==> config.mk <==
export PLATFORM = asap7
export DESIGN_NAME = mem_stage
export DESIGN_NICKNAME = d
export VERILOG_FILES = /design/src/rtl/rv32_pkg.sv /design/src/rtl/mem_stage_lsu_align.sv /design/src/rtl/mem_stage.sv
export SDC_FILE = /design/constraint.sdc
export NUM_CORES = 1
export LEC_CHECK = 0
export ABC_AREA = 1
export BUFFER_PORTS_ARGS = -buffer_cell BUFx2_ASAP7_75t_R
export CORE_UTILIZATION = 60
export CORNER = WC
export DETAILED_ROUTE_END_ITERATION = 8
export PLACE_DENSITY = 0.89
export SETUP_SLACK_MARGIN = 5.0
export SLEW_MARGIN = 15
export SYNTH_ARGS = -nofsm -noshare
export SYNTH_HDL_FRONTEND = slang
export SYNTH_HIERARCHICAL = 1
export SYNTH_MINIMUM_KEEP_SIZE = 0
export SYNTH_SLANG_ARGS = --single-unit
==> constraint.sdc <==
# times in ps, capacitances in fF
create_clock -name clk -period 678 [get_ports clk]
set_clock_uncertainty 20 [all_clocks]
set_input_delay 33.9 -clock clk [delete_from_list [all_inputs] [get_ports clk]]
set_output_delay 33.9 -clock clk [all_outputs]
set_load 2 [all_outputs]
==> src/rtl/rv32_pkg.sv <==
// Shared RV32 types for the memory stage: op/size encodings, FSM states and the
// misalignment rule used by both the aligner and the stage controller.
package rv32_pkg;

    localparam int XLEN = 32;

    typedef enum logic [1:0] {
        MEM_NONE  = 2'd0,
        MEM_LOAD  = 2'd1,
        MEM_STORE = 2'd2
    } mem_op_e;

    typedef enum logic [1:0] {
        SZ_B = 2'd0,
        SZ_H = 2'd1,
        SZ_W = 2'd2
    } mem_size_e;

    typedef enum logic [1:0] {
        MS_IDLE = 2'd0,
        MS_REQ  = 2'd1,
        MS_WAIT = 2'd2
    } mem_state_e;

    // Unknown size encodings are treated as word accesses.
    function automatic logic is_misaligned(input logic [1:0] size, input logic [1:0] off);
        logic mis;
        case (size)
            SZ_B:    mis = 1'b0;
            SZ_H:    mis = off[0];
            default: mis = (off != 2'b00);
        endcase
        return mis;
    endfunction

endpackage

==> src/rtl/mem_stage_lsu_align.sv <==
// Combinational byte-lane logic: store enables/replication, misalign detect, and
// load extraction with sign/zero extension.
module lsu_align
    import rv32_pkg::*;
(
    input  logic [1:0]  i_st_size,
    input  logic [1:0]  i_st_addr_lo,
    input  logic [31:0] i_st_data,
    output logic [3:0]  o_st_be,
    output logic [31:0] o_st_wdata,
    output logic        o_misalign,
    input  logic [1:0]  i_ld_size,
    input  logic [1:0]  i_ld_addr_lo,
    input  logic        i_ld_unsigned,
    input  logic [31:0] i_ld_rdata,
    output logic [31:0] o_ld_data
);

    logic [31:0] w_ld_shifted;

    assign o_misalign   = is_misaligned(i_st_size, i_st_addr_lo);
    // Aligned loads only reach here, so a byte-granular shift serves halves too.
    assign w_ld_shifted = i_ld_rdata >> {i_ld_addr_lo, 3'b000};

    // Store lane enables and lane-replicated write data.
    always_comb begin
        o_st_be    = 4'b0000;
        o_st_wdata = 32'h0000_0000;
        case (i_st_size)
            SZ_B: begin
                o_st_be    = 4'b0001 << i_st_addr_lo;
                o_st_wdata = {4{i_st_data[7:0]}};
            end
            SZ_H: begin
                o_st_be    = 4'b0011 << {i_st_addr_lo[1], 1'b0};
                o_st_wdata = {2{i_st_data[15:0]}};
            end
            default: begin
                o_st_be    = 4'b1111;
                o_st_wdata = i_st_data;
            end
        endcase
    end

    // Load extraction and extension.
    always_comb begin
        o_ld_data = 32'h0000_0000;
        case (i_ld_size)
            SZ_B: begin
                if (i_ld_unsigned) begin
                    o_ld_data = {24'h00_0000, w_ld_shifted[7:0]};
                end else begin
                    o_ld_data = {{24{w_ld_shifted[7]}}, w_ld_shifted[7:0]};
                end
            end
            SZ_H: begin
                if (i_ld_unsigned) begin
                    o_ld_data = {16'h0000, w_ld_shifted[15:0]};
                end else begin
                    o_ld_data = {{16{w_ld_shifted[15]}}, w_ld_shifted[15:0]};
                end
            end
            default: o_ld_data = i_ld_rdata;
        endcase
    end

endmodule

==> src/rtl/mem_stage.sv <==
// Memory stage: one outstanding data-bus access over req/gnt/rvalid, EX stalled
// while it is in flight, and a registered one-cycle writeback packet.
module mem_stage
    import rv32_pkg::*;
#(
    parameter int DATA_WIDTH = 32,
    parameter int ADDR_WIDTH = 32
) (
    input  logic                  clk,
    input  logic                  rst,
    input  logic                  ex_valid_i,
    output logic                  ex_ready_o,
    input  logic [DATA_WIDTH-1:0] alu_res_i,
    input  logic [DATA_WIDTH-1:0] store_data_i,
    input  logic [1:0]            mem_op_i,
    input  logic [1:0]            mem_size_i,
    input  logic                  mem_unsigned_i,
    input  logic [4:0]            rd_addr_i,
    input  logic                  rd_we_i,
    output logic                  dmem_req_o,
    output logic                  dmem_we_o,
    output logic [ADDR_WIDTH-1:0] dmem_addr_o,
    output logic [3:0]            dmem_be_o,
    output logic [DATA_WIDTH-1:0] dmem_wdata_o,
    input  logic                  dmem_gnt_i,
    input  logic                  dmem_rvalid_i,
    input  logic [DATA_WIDTH-1:0] dmem_rdata_i,
    output logic                  wb_valid_o,
    output logic [4:0]            wb_rd_o,
    output logic                  wb_we_o,
    output logic [DATA_WIDTH-1:0] wb_data_o,
    output logic                  misalign_o
);

    mem_state_e            r_state;
    mem_state_e            w_next_state;
    logic                  r_dmem_req;
    logic                  r_dmem_we;
    logic [ADDR_WIDTH-1:0] r_dmem_addr;
    logic [3:0]            r_dmem_be;
    logic [DATA_WIDTH-1:0] r_dmem_wdata;
    logic                  r_wb_valid;
    logic [4:0]            r_wb_rd;
    logic                  r_wb_we;
    logic [DATA_WIDTH-1:0] r_wb_data;
    logic                  r_misalign;
    logic                  r_rd_we;
    logic [1:0]            r_ld_size;
    logic [1:0]            r_ld_off;
    logic                  r_ld_uns;

    logic                  w_accept;
    logic                  w_is_mem;
    logic                  w_misalign;
    logic [3:0]            w_st_be;
    logic [31:0]           w_st_wdata;
    logic [31:0]           w_ld_data;

    assign w_accept = ex_valid_i & (r_state == MS_IDLE);
    assign w_is_mem = (mem_op_i == MEM_LOAD) | (mem_op_i == MEM_STORE);

    lsu_align u_align (
        .i_st_size     (mem_size_i),
        .i_st_addr_lo  (alu_res_i[1:0]),
        .i_st_data     (store_data_i),
        .o_st_be       (w_st_be),
        .o_st_wdata    (w_st_wdata),
        .o_misalign    (w_misalign),
        .i_ld_size     (r_ld_size),
        .i_ld_addr_lo  (r_ld_off),
        .i_ld_unsigned (r_ld_uns),
        .i_ld_rdata    (dmem_rdata_i),
        .o_ld_data     (w_ld_data)
    );

    // State register.
    always_ff @(posedge clk or negedge rst) begin
        if (!rst) begin
            r_state <= MS_IDLE;
        end else begin
            r_state <= w_next_state;
        end
    end

    // Next-state decode; a store leaves REQ straight to IDLE, a load waits for data.
    always_comb begin
        w_next_state = r_state;
        case (r_state)
            MS_IDLE: begin
                if (w_accept & w_is_mem & ~w_misalign) w_next_state = MS_REQ;
                else                                   w_next_state = MS_IDLE;
            end
            MS_REQ: begin
                if (dmem_gnt_i) w_next_state = r_dmem_we ? MS_IDLE : MS_WAIT;
                else            w_next_state = MS_REQ;
            end
            MS_WAIT: begin
                if (dmem_rvalid_i) w_next_state = MS_IDLE;
                else               w_next_state = MS_WAIT;
            end
            default: w_next_state = MS_IDLE;
        endcase
    end

    // Bus request fields, captured load context and writeback packet.
    always_ff @(posedge clk or negedge rst) begin
        if (!rst) begin
            r_dmem_req   <= 1'b0;
            r_dmem_we    <= 1'b0;
            r_dmem_addr  <= '0;
            r_dmem_be    <= 4'b0000;
            r_dmem_wdata <= '0;
            r_wb_valid   <= 1'b0;
            r_wb_rd      <= 5'd0;
            r_wb_we      <= 1'b0;
            r_wb_data    <= '0;
            r_misalign   <= 1'b0;
            r_rd_we      <= 1'b0;
            r_ld_size    <= 2'b00;
            r_ld_off     <= 2'b00;
            r_ld_uns     <= 1'b0;
        end else begin
            r_wb_valid <= 1'b0;
            r_wb_we    <= 1'b0;
            r_misalign <= 1'b0;
            case (r_state)
                MS_IDLE: begin
                    if (w_accept) begin
                        r_wb_rd   <= rd_addr_i;
                        r_rd_we   <= rd_we_i & (rd_addr_i != 5'd0);
                        r_ld_size <= mem_size_i;
                        r_ld_off  <= alu_res_i[1:0];
                        r_ld_uns  <= mem_unsigned_i;
                        if (!w_is_mem) begin
                            r_wb_valid <= 1'b1;
                            r_wb_we    <= rd_we_i & (rd_addr_i != 5'd0);
                            r_wb_data  <= alu_res_i;
                        end else if (w_misalign) begin
                            r_wb_valid <= 1'b1;
                            r_misalign <= 1'b1;
                            r_wb_data  <= alu_res_i;
                        end else begin
                            r_dmem_req   <= 1'b1;
                            r_dmem_we    <= (mem_op_i == MEM_STORE);
                            r_dmem_addr  <= {alu_res_i[ADDR_WIDTH-1:2], 2'b00};
                            r_dmem_be    <= w_st_be;
                            r_dmem_wdata <= w_st_wdata;
                        end
                    end
                end
                MS_REQ: begin
                    if (dmem_gnt_i) begin
                        r_dmem_req <= 1'b0;
                        r_dmem_we  <= 1'b0;
                        if (r_dmem_we) begin
                            r_wb_valid <= 1'b1;
                            r_wb_data  <= '0;
                        end
                    end
                end
                MS_WAIT: begin
                    if (dmem_rvalid_i) begin
                        r_wb_valid <= 1'b1;
                        r_wb_we    <= r_rd_we;
                        r_wb_data  <= w_ld_data;
                    end
                end
                default: r_dmem_req <= 1'b0;
            endcase
        end
    end

    assign ex_ready_o   = (r_state == MS_IDLE);
    assign dmem_req_o   = r_dmem_req;
    assign dmem_we_o    = r_dmem_we;
    assign dmem_addr_o  = r_dmem_addr;
    assign dmem_be_o    = r_dmem_be;
    assign dmem_wdata_o = r_dmem_wdata;
    assign wb_valid_o   = r_wb_valid;
    assign wb_rd_o      = r_wb_rd;
    assign wb_we_o      = r_wb_we;
    assign wb_data_o    = r_wb_data;
    assign misalign_o   = r_misalign;

endmodule

==> results of run 1 <==
-- state kept, by name, indices dropped and copies added, names as in the netlist, 2 cells and up --
signal        cells
dmem_wdata_o     32
wb_rd_o           5
r_ld_size         2
dmem_addr_o      30
r_ld_off          2
dmem_be_o         4
wb_data_o        32
r_state           2
-- where the power goes --
group | internal [W] | leakage, nW | switching (W)
registers | 0.000239 | 267 | 0.0000406
logic | 0.000195 | 1190 | 0.000264
clock network | 0.000115 | 100 | 0.0000646
-- metal layers --
metal / wire length, um / vias to the layer above / part of all wire
M6: 0 / 0 / 0
M4: 521 / 190 / 0.15
M7: 0 / - / 0
M3: 1880 / 1192 / 0.53
M2: 965 / 5727 / 0.27
M5: 174 / 0 / 0.049
M1: - / 3821 / -
-- cell usage after synthesis, types with 2 or more instances --
library cell / count / share of area
INVx1: 205 / 0.076
OAI21x1: 126 / 0.12
DFFASRHQNx1: 116 / 0.37
NAND2x1: 99 / 0.073
AO21x1: 62 / 0.046
NAND3x1: 42 / 0.057
BUFx2: 41 / 0.025
OAI22x1: 33 / 0.041
AND2x2: 26 / 0.019
NOR2x1: 22 / 0.016
AND3x1: 19 / 0.014
AOI21x1: 16 / 0.016
OA21x2: 15 / 0.013
BUFx6f: 11 / 0.014
NAND3x2: 11 / 0.027
AO221x1: 8 / 0.0099
BUFx12f: 7 / 0.016
OR3x1: 7 / 0.0052
BUFx3: 6 / 0.0044
BUFx4f: 5 / 0.0049
INVx3: 4 / 0.0025
NAND2x2: 4 / 0.0049
NOR2x2: 2 / 0.0025
NOR3x1: 2 / 0.0027
XOR2x2: 2 / 0.0027
-- cells in the final DEF (no fill, tap or decap), types with 2 or more instances in the layout --
| cell type | instances |
|---|---|
| BUFx5 | 3 |
| INVx2 | 3 |
| OR3x1 | 7 |
| AO21x1 | 62 |
| BUFx6f | 4 |
| INVx1 | 203 |
| OAI21x1 | 126 |
| BUFx2 | 486 |
| XOR2x2 | 2 |
| AOI21x1 | 16 |
| INVx3 | 6 |
| NAND3x1 | 42 |
| BUFx10 | 21 |
| TIEHIx1 | 116 |
| TIELOx1 | 2 |
| OA21x2 | 15 |
| BUFx8 | 5 |
| BUFx3 | 3 |
| NOR2x2 | 2 |
| AND3x1 | 19 |
| DFFASRHQNx1 | 116 |
| NAND2x1 | 99 |
| NAND2x2 | 4 |
| AND2x2 | 26 |
| AO221x1 | 8 |
| NOR3x1 | 2 |
| NOR2x1 | 22 |
| OAI22x1 | 33 |
| NAND3x2 | 11 |
-- layout make-up --
cell class | count | area [um^2] | area share
clock inverter | 2 | 0.146 | 0.000908
timing repair buffer | 496 | 37.0 | 0.230
sequential | 116 | 44.0 | 0.274
tie | 118 | 5.16 | 0.0321
tap | 102 | 2.97 | 0.0185
clock buffer | 27 | 4.90 | 0.0305
inverter | 212 | 9.58 | 0.0596
multi-input combinational | 502 | 56.9 | 0.354
-- path summary, 6_finish.rpt --
path,start,endpoint,cells after the start,slack [ps]
worst max-delay path,r_ld_off[1],wb_data_o[28],13,52
worst min-delay path,store_data_i[12],dmem_wdata_o[28],5,1
worst max register to register,r_ld_off[1],wb_data_o[28],13,52
worst min register to register,dmem_wdata_o[5],dmem_wdata_o[5],1,62
max in group asynchronous,rst,wb_data_o[16],5,564
min in group asynchronous,rst,dmem_wdata_o[18],5,7
-- per-stage QoR --
| step | utilization | area [um^2] |
|---|---|---|
| 4_1_cts | 0.832 | 160 |
| 6_report | 0.834 | 161 |
| 2_1_floorplan | - | 123 |
| 5_1_grt | 0.834 | 161 |
| 3_3_place_gp | 0.710 | 137 |
| 3_5_place_dp | 0.710 | 137 |
-- worst max-delay path, stage by stage, from the launching register on --
cell and delay, ps:
DFFASRHQNx1 97, INVx1 49, BUFx2 66, NOR2x1 30, OAI21x1 22, AOI21x1 25
NAND2x2 82, BUFx2 83, NAND3x2 19, INVx1 20, OAI22x1 19, BUFx2 41
OAI21x1 13, NAND2x1 23
-- cell families after synthesis --
logic type      synth area share
xor+xnor                 0.00408
flops                      0.373
compound gates             0.253
buf+inv                    0.145
simple gates               0.225
other cells             0.000741
==> metrics.md, run 1 <==
| Metric | Value |
|---|---|
| Final setup fails | `0` |
| Max-Cap Viols | `0` |
| IO Pins | `223` |
| Static Leak | `1560 nW` |
| Fillers | `709` |
| Worst Hold Class | `input pin to flip-flop` |
| Crit. End Element | `flip-flop` |
| Clk buf depth | `2` |
| Effective utilization at floorplan | `0.613` |
| Asr flop ratio synth | `1.00` |
| Fin crit share | `0.923` |
| Clock Sinks | `116` |
| IO buf count | `220` |
| F_max | `1600 MHz` |
| Fin. Hold Viols | `0` |
| Area grow syn2layout | `36.1%` |
| GRT Resource Usage Total | `0.167` |
| CTS root buf | `BUFx4` |
| Vias | `10930` |
| PD cells | `5730 mW/mm^2` |
| First-pass GRT wire length | `5.47 mm` |
| Number of global-route vias before repair | `10317` |
| YS warnings | `33` |
| Final min period | `626 ps` |
| Status | `finished clean` |
| Std cell rows | `51` |
| DR iter-0 viols | `246` |
| Clock transition at the registers of the reported paths | `21 ps` |
| Worst-skew pair later-pin latency | `122 ps` |
| Final worst slack | `52.2 ps` |
| Startpoint types | `flip-flop` |
| Unique masters post-synth | `36` |
| CP Max Fanout | `11` |
| Drt drc | `0` |
| Worst-margin pin slew | `236 ps` |
| Fraction of layout cells with a size suffix above 1 | `0.405` |
| Hold buffers post-CTS | `252` |
| Chip width | `16.0 um` |
| N_diodes | `0` |
| Setup TNS | `0 ps` |
| Busiest grt layer | `M3` |
| Vias per cell | `6.94` |
| Cells after Synth | `902` |
| Synth Cell Area | `118 um^2` |
| CTS buffer count | `17` |
| Avg Inst Size Synth | `0.131 um^2` |
| Post-synth top flop | `DFFASRHQNx1` |
| Gpl congestion | `0.571` |
| Gr ovfl total | `0` |
| TritonCTS clock tree | `done` |
| Nets | `1575` |
| CTS H-tree depth | `4` |
| Final wirelength | `3.54 mm` |
| Non-filler instance count after layout | `1575` |
| DR pass1 iterations | `4` |
| Crit path DAT | `719 ps` |
| DPL Wire Length | `2.05 mm` |
| Data required, critical path | `771 ps` |
| Yosys reg bits | `116` |
| Largest net degree at the start of global routing | `73` |
| Core area | `193 um^2` |
| Postcts setup bufs | `0` |
| Post-route total power | `0.000920 W` |
| Maximum vdd drop | `2.27 mV` |
| M2 Use GR | `0.339` |
| Critical path class | `flip-flop to flip-flop` |
| RSZ-0062 raised after global routing | `no` |
| Hold Slack | `1.47 ps` |
| Die area | `257 um^2` |
| Post-DRT Antenna Nets | `0` |
| Drt wl/cell | `2.25 um` |
| Cells after DPL | `1292` |
| GR Util M4 | `0.0461` |
| M3 GRT Util | `0.369` |
| Seq/Total Area, Yosys | `0.373` |
| Chip height | `16.0 um` |
| Pre-CTS setup slack | `78.0 ps` |
| Fin. max-slew vios | `0` |
| Relative slew slack | `0.261` |
(Power assumes the default switching activity.)
==> run 2, diff against run 1 <==
RECOVER_POWER = 25   (was default)
==> run 2 against run 1 <==
Against the previous run: the flow now finishes with violations (slew limit); worst hold slack better by 0.10 ps; core utilization fell by 0.083 points; register-to-register slack gained 2 ps; first-iteration DRC count fell by 5.7%; clock power about the same; final cell count unchanged; via count is 0.80% lower; critical path depth is the same; sequential power hardly changed; combinational power barely moved; setup slack improved by 2.1 ps; critical path type unchanged; largest power group unchanged; highest routed layer unchanged.
==> metrics.md, run 2 (synthesis results as in run 1) <==
| Metric | Value |
|---|---|
| Effective utilization at floorplan | `0.613 (unchanged)` |
| Worst Hold Class | `input pin to flip-flop` |
| Number of global-route vias before repair | `10317 (unchanged)` |
| Crit. End Element | `flip-flop` |
| Nets | `1575 (unchanged)` |
| DPL Wire Length | `2.05 mm (unchanged)` |
| Largest net degree at the start of global routing | `73 (unchanged)` |
| Drt wl/cell | `2.25 um (-0.20%)` |
| GRT Resource Usage Total | `0.167 (unchanged)` |
| FF-to-FF path depth | `13 (unchanged)` |
| Maximum vdd drop | `2.27 mV (+0.12%)` |
| Worst-skew pair later-pin latency | `122 ps (about the same)` |
| Data required, critical path | `771 ps (about the same)` |
| Relative slew slack | `-0.419 (-0.680)` |
| Chip width | `16.0 um (unchanged)` |
| Gpl congestion | `0.571 (unchanged)` |
| Fillers | `711 (+0.28%)` |
| CTS H-tree depth | `4 (unchanged)` |
| Worst-margin pin slew | `454 ps (+218 ps)` |
| N_diodes | `0 (unchanged)` |
| CTS buffer count | `17 (unchanged)` |
| Postcts setup bufs | `0 (unchanged)` |
| Vias per cell | `6.88 (-0.80%)` |
| CP Max Fanout | `11 (unchanged)` |
| Final wirelength | `3.54 mm (-0.20%)` |
| Critical path class | `flip-flop to flip-flop` |
| Most frequent cells in the layout | `488 x BUFx2, 203 x INVx1, 126 x OAI21x1` |
| Die area | `257 um^2 (unchanged)` |
| Final min period | `624 ps (-2.07 ps)` |
| Core area | `193 um^2 (unchanged)` |
| Setup TNS | `0 ps (unchanged)` |
| Std cell rows | `51 (unchanged)` |
| RSZ-0062 raised after global routing | `no` |
| Area grow syn2layout | `35.9%` |
| First-pass GRT wire length | `5.47 mm (unchanged)` |
| IO buf count | `220 (unchanged)` |
| Non-filler instance count after layout | `1575 (unchanged)` |
| Static Leak | `1560 nW (-0.26%)` |
| Post-DRT Antenna Nets | `0 (unchanged)` |
| IO Pins | `223 (unchanged)` |
| Worst Hold Depth | `7 (+2)` |
| Gr ovfl total | `0 (unchanged)` |
| Vias | `10843 (-0.80%)` |
| Clock transition at the registers of the reported paths | `21 ps (about the same)` |
| Drt drc | `0 (unchanged)` |
| Clock Sinks | `116 (unchanged)` |
| Cells after DPL | `1292 (unchanged)` |
| Final setup fails | `0 (unchanged)` |
| Fin. max-slew vios | `118 (+118)` |
| Max-Cap Viols | `0 (unchanged)` |
| CTS root buf | `BUFx4` |
| Failing checks | `slew limit` |
| F_max | `1600 MHz (+0.33%)` |
| Startpoint types | `flip-flop` |
| Fraction of layout cells with a size suffix above 1 | `0.405 (unchanged)` |
| Clk buf depth | `2 (unchanged)` |
| DR pass1 iterations | `6 (+2)` |
| Status | `finished, violations left` |
| Chip height | `16.0 um (unchanged)` |
| PD cells | `5730 mW/mm^2 (+0.12%)` |
| Crit path DAT | `716 ps (-2 ps)` |
| Commonest non-fill, non-tap cell in the layout | `BUFx2` |
| Fin crit share | `0.920 (-0.00306)` |
| Fin. Hold Viols | `0 (unchanged)` |
| DR iter-0 viols | `232 (-5.7%)` |
| TritonCTS clock tree | `done` |
## run 2: cell count changes in the layout (fill, tap and decap cells not counted)
cell   previous run  this run
BUFx2           486       488
BUFx4             1         2
BUFx5             3         1
BUFx8             5         4
## run 2: critical path: stages, from the launching register on
cell	delay [ps]
DFFASRHQNx1	97
INVx1	49
BUFx2	66
NOR2x1	30
OAI21x1	22
AOI21x1	25
NAND2x2	82
BUFx2	82
NAND3x2	19
INVx1	20
OAI22x1	19
BUFx2	41
OAI21x1	13
NAND2x1	23
## run 2: through the flow
step	util	total power, W	area, um^2	hold WS [ps]	worst slack [ps]
after floorplan	-	0.000596	123	-14.3	196
after global routing	0.833	0.000946	160	0.286	27.5
after detailed placement	0.710	0.000698	137	51.2	78.0
final	0.833	0.000920	160	1.57	54.3
after CTS	0.832	0.000903	160	0.0238	55.3
after global placement	0.710	0.000691	137	50.5	91.4
## run 2: timing repair
item                                    in CTS  in global routing
hold buffers                               252                  0
endpoints found under the setup margin       0                  0
endpoints found under the hold margin      178                  0
## run 2: per-layer routing
layer / GRT usage / vias up / wire [um]
M5: 0.0535 / 0 / 172
M6: 0 / 0 / 0
M7: 0 / - / 0
M3: 0.369 / 1161 / 1880
M1: - / 3822 / -
M2: 0.339 / 5671 / 974
M4: 0.0461 / 189 / 511
## run 2: where the power goes
part	switching, W	internal [W]
combinational	0.000264	0.000194
clock	0.0000648	0.000115
sequential	0.0000407	0.000239
total	0.000369	0.000549
## run 2: path summary, 6_finish.rpt
path	from	slack, ps	endpoint
worst min-delay path	alu_res_i[8]	2	wb_data_o[8]
min in group asynchronous	rst	85	dmem_wdata_o[16]
worst max register to register	r_ld_off[1]	54	wb_data_o[28]
worst max-delay path	r_ld_off[1]	54	wb_data_o[28]
max in group asynchronous	rst	434	dmem_addr_o[18]
worst min register to register	dmem_wdata_o[5]	62	dmem_wdata_o[5]
## run 2: area by class of cell
type / count / area (um^2) / area share
inverter: 212 / 9.58 / 0.0597
multi-input combinational: 502 / 56.9 / 0.355
clock buffer: 27 / 4.90 / 0.0305
timing repair buffer: 496 / 36.8 / 0.230
tap: 102 / 2.97 / 0.0185
sequential: 116 / 44.0 / 0.274
clock inverter: 2 / 0.146 / 0.000909
tie: 118 / 5.16 / 0.0322
==> run 3, diff against run 2 <==
PLACE_DENSITY = 0.95   (was 0.89)
==> run 3 against run 2 <==
Against the previous run: the flow still finishes with violations (slew limit); sequential power barely moved; clock-buffer cell count did not move; combinational power barely moved; cell area rose by 0.62%; maximum frequency rose by 2.1%; worst hold slack improved by 1.1 ps; register-to-register slack improved by 13 ps; setup slack improved by 13 ps; first-iteration DRC count rose by 45%; largest power group unchanged; highest routed layer unchanged.
==> metrics.md, run 3 (synthesis results as in run 1) <==
| Metric | Value |
|---|---|
| Status | `finished, violations left` |
| Failing checks | `slew limit` |
| Reg2reg end | `wb_data_o[15]` |
| Fraction of layout cells with a size suffix above 1 | `0.409 (+0.00401)` |
| Relative slew slack | `-0.562 (-0.143)` |
| FF-to-FF path depth | `12 (-1)` |
| M3 routed WL | `1.96 mm (+4.4%)` |
| GR Util M4 | `0.0466 (+0.000454)` |
| Multi-input logic area | `56.9 um^2 (unchanged)` |
| Post-route total power | `0.000933 W (+1.5%)` |
| Hold buffers post-CTS | `260 (+3.2%)` |
| IO Pins | `223 (unchanged)` |
| Area grow syn2layout | `36.8%` |
| Reg area | `44.0 um^2 (unchanged)` |
| Busiest grt layer | `M3` |
| Fillers | `694 (-2.4%)` |
| DR iter-0 viols | `336 (+45%)` |
| IO buf count | `220 (unchanged)` |
| Vias per cell | `6.90 (+0.26%)` |
| Setup TNS | `0 ps (unchanged)` |
| M3 GRT Util | `0.380 (+0.0111)` |
| Vias | `10940 (+0.89%)` |
| First-pass GRT wire length | `5.50 mm (+0.55%)` |
| Fin. Hold Viols | `0 (unchanged)` |
| Core area | `193 um^2 (unchanged)` |
| Commonest non-fill, non-tap cell in the layout | `BUFx2` |
| CTS buffer count | `17 (unchanged)` |
| Fin. max-slew vios | `106 (-10%)` |
| Clock transition at the registers of the reported paths | `22 ps (about the same)` |
| Number of global-route vias before repair | `10465 (+1.4%)` |
| Reg-to-Reg Start | `r_ld_off[1]` |
| Gpl congestion | `0.575 (+0.75%)` |
| Fin crit share | `0.901 (-0.0193)` |
| CTS root buf | `BUFx4` |
| Worst path max stage delay | `101 ps (+4 ps)` |
| Clk buf depth | `2 (unchanged)` |
| Wl on M2 | `935 um (-4.0%)` |
| Worst-margin pin slew | `500 ps (+45.7 ps)` |
| N_diodes | `0 (unchanged)` |
| Max-Cap Viols | `0 (unchanged)` |
| Crit path DAT | `679 ps (-37 ps)` |
| M2 Use GR | `0.325 (-0.0144)` |
| Drt wl/cell | `2.27 um (+0.94%)` |
| Critical path class | `flip-flop to flip-flop` |
| M4 Wirelength | `495 um (-3.1%)` |
| Static Leak | `1570 nW (+1.3%)` |
| GRT Resource Usage Total | `0.168 (+0.00168)` |
| Final setup fails | `0 (unchanged)` |
| Final wirelength | `3.59 mm (+1.6%)` |
| Final min period | `611 ps (-13.1 ps)` |
| Gr ovfl total | `0 (unchanged)` |
| Hold Slack | `2.64 ps (+1.08 ps)` |
| Nets | `1582 (+0.44%)` |
| Worst Hold Depth | `6 (-1)` |
| Chip width | `16.0 um (unchanged)` |
| PD cells | `5780 mW/mm^2 (+0.84%)` |
| Clock Sinks | `116 (unchanged)` |
| Data required, critical path | `747 ps (-24 ps)` |
| Postcts setup bufs | `0 (unchanged)` |
| Effective utilization at floorplan | `0.613 (unchanged)` |
| TritonCTS clock tree | `done` |
| Maximum vdd drop | `2.48 mV (+9.3%)` |
| CP Cell Sequence | `INVx1 > AND2x2 > OAI21x1 > AOI21x1 > NAND2x2 > BUFx6f > NAND2x1 > INVx1 > OAI22x1 > BUFx2 > OAI21x1 > NAND2x1` |
| Die area | `257 um^2 (unchanged)` |
| Final Util | `0.838 (+0.00515)` |
| Worst-skew pair later-pin latency | `123 ps (about the same)` |
| Hold Path End | `dmem_addr_o[20]` |
| Design area | `161 um^2 (+0.62%)` |
| F_max | `1640 MHz (+2.1%)` |
| Drt drc | `0 (unchanged)` |
| Post-DRT Antenna Nets | `0 (unchanged)` |
| RSZ-0062 raised after global routing | `no` |
| Std cell rows | `51 (unchanged)` |
| DR pass1 iterations | `6 (unchanged)` |
| Area after DPL | `136 um^2 (-0.32%)` |
| Startpoint types | `flip-flop` |
| Most frequent cells in the layout | `494 x BUFx2, 203 x INVx1, 126 x OAI21x1` |
| Crit-path slowest cell | `DFFASRHQNx1` |
| Chip height | `16.0 um (unchanged)` |
| CTS H-tree depth | `4 (unchanged)` |
| DPL Wire Length | `1.99 mm (-3.0%)` |
| R2R setup slack | `67 ps (+13 ps)` |
| Crit. End Element | `flip-flop` |
| Largest net degree at the start of global routing | `73 (unchanged)` |
| Worst Hold Launch | `alu_res_i[20]` |
| Worst Hold Class | `input pin to flip-flop` |
| CP Max Fanout | `15 (+4)` |
==> run 3: cell type report <==
cell class,instances,area share
tie,118,0.0320
tap,102,0.0184
clock inverter,5,0.00253
multi-input combinational,502,0.352
clock buffer,27,0.0310
inverter,212,0.0593
sequential,116,0.272
timing repair buffer,503,0.232
==> run 3: through the flow <==
step	cells	setup slack (ps)
after floorplan	1018	196
after global placement	1288	114
after detailed placement	1288	107
after CTS	1580	77.0
after global routing	1585	46.2
final	1585	67.4
==> run 3: routing by layer <==
metal / vias up / part of all wire
M6: 0 / 0
M5: 0 / 0.056
M7: - / 0
M2: 5680 / 0.26
M3: 1219 / 0.55
M4: 204 / 0.14
M1: 3837 / -
==> run 3: worst max-delay path by stage <==
stage | slack [ps] | end | from
floorplan | 196 | wb_data_o[30] | r_ld_off[1]
global placement | 114 | wb_data_o[30] | r_ld_off[0]
detailed placement | 107 | wb_data_o[30] | r_ld_off[0]
CTS | 77 | wb_data_o[30] | r_ld_off[0]
global route | 46 | wb_data_o[14] | r_ld_off[0]
finish | 67 | wb_data_o[15] | r_ld_off[1]
==> run 3: where the power goes <==
part           switching, W  internal [W]  leakage [nW]
Combinational      0.000265      0.000197          1200
Clock             0.0000694      0.000120           107
Sequential        0.0000414      0.000239           267
Total              0.000376      0.000556          1570
==> run 3: worst max-delay path, delay by kind of cell, from the launching register on <==
family	cells	cell delay, ps
DFF	1	101
and+or+nand+nor	4	176
buffers and inverters	4	184
AOI/OAI and AO/OA	4	90
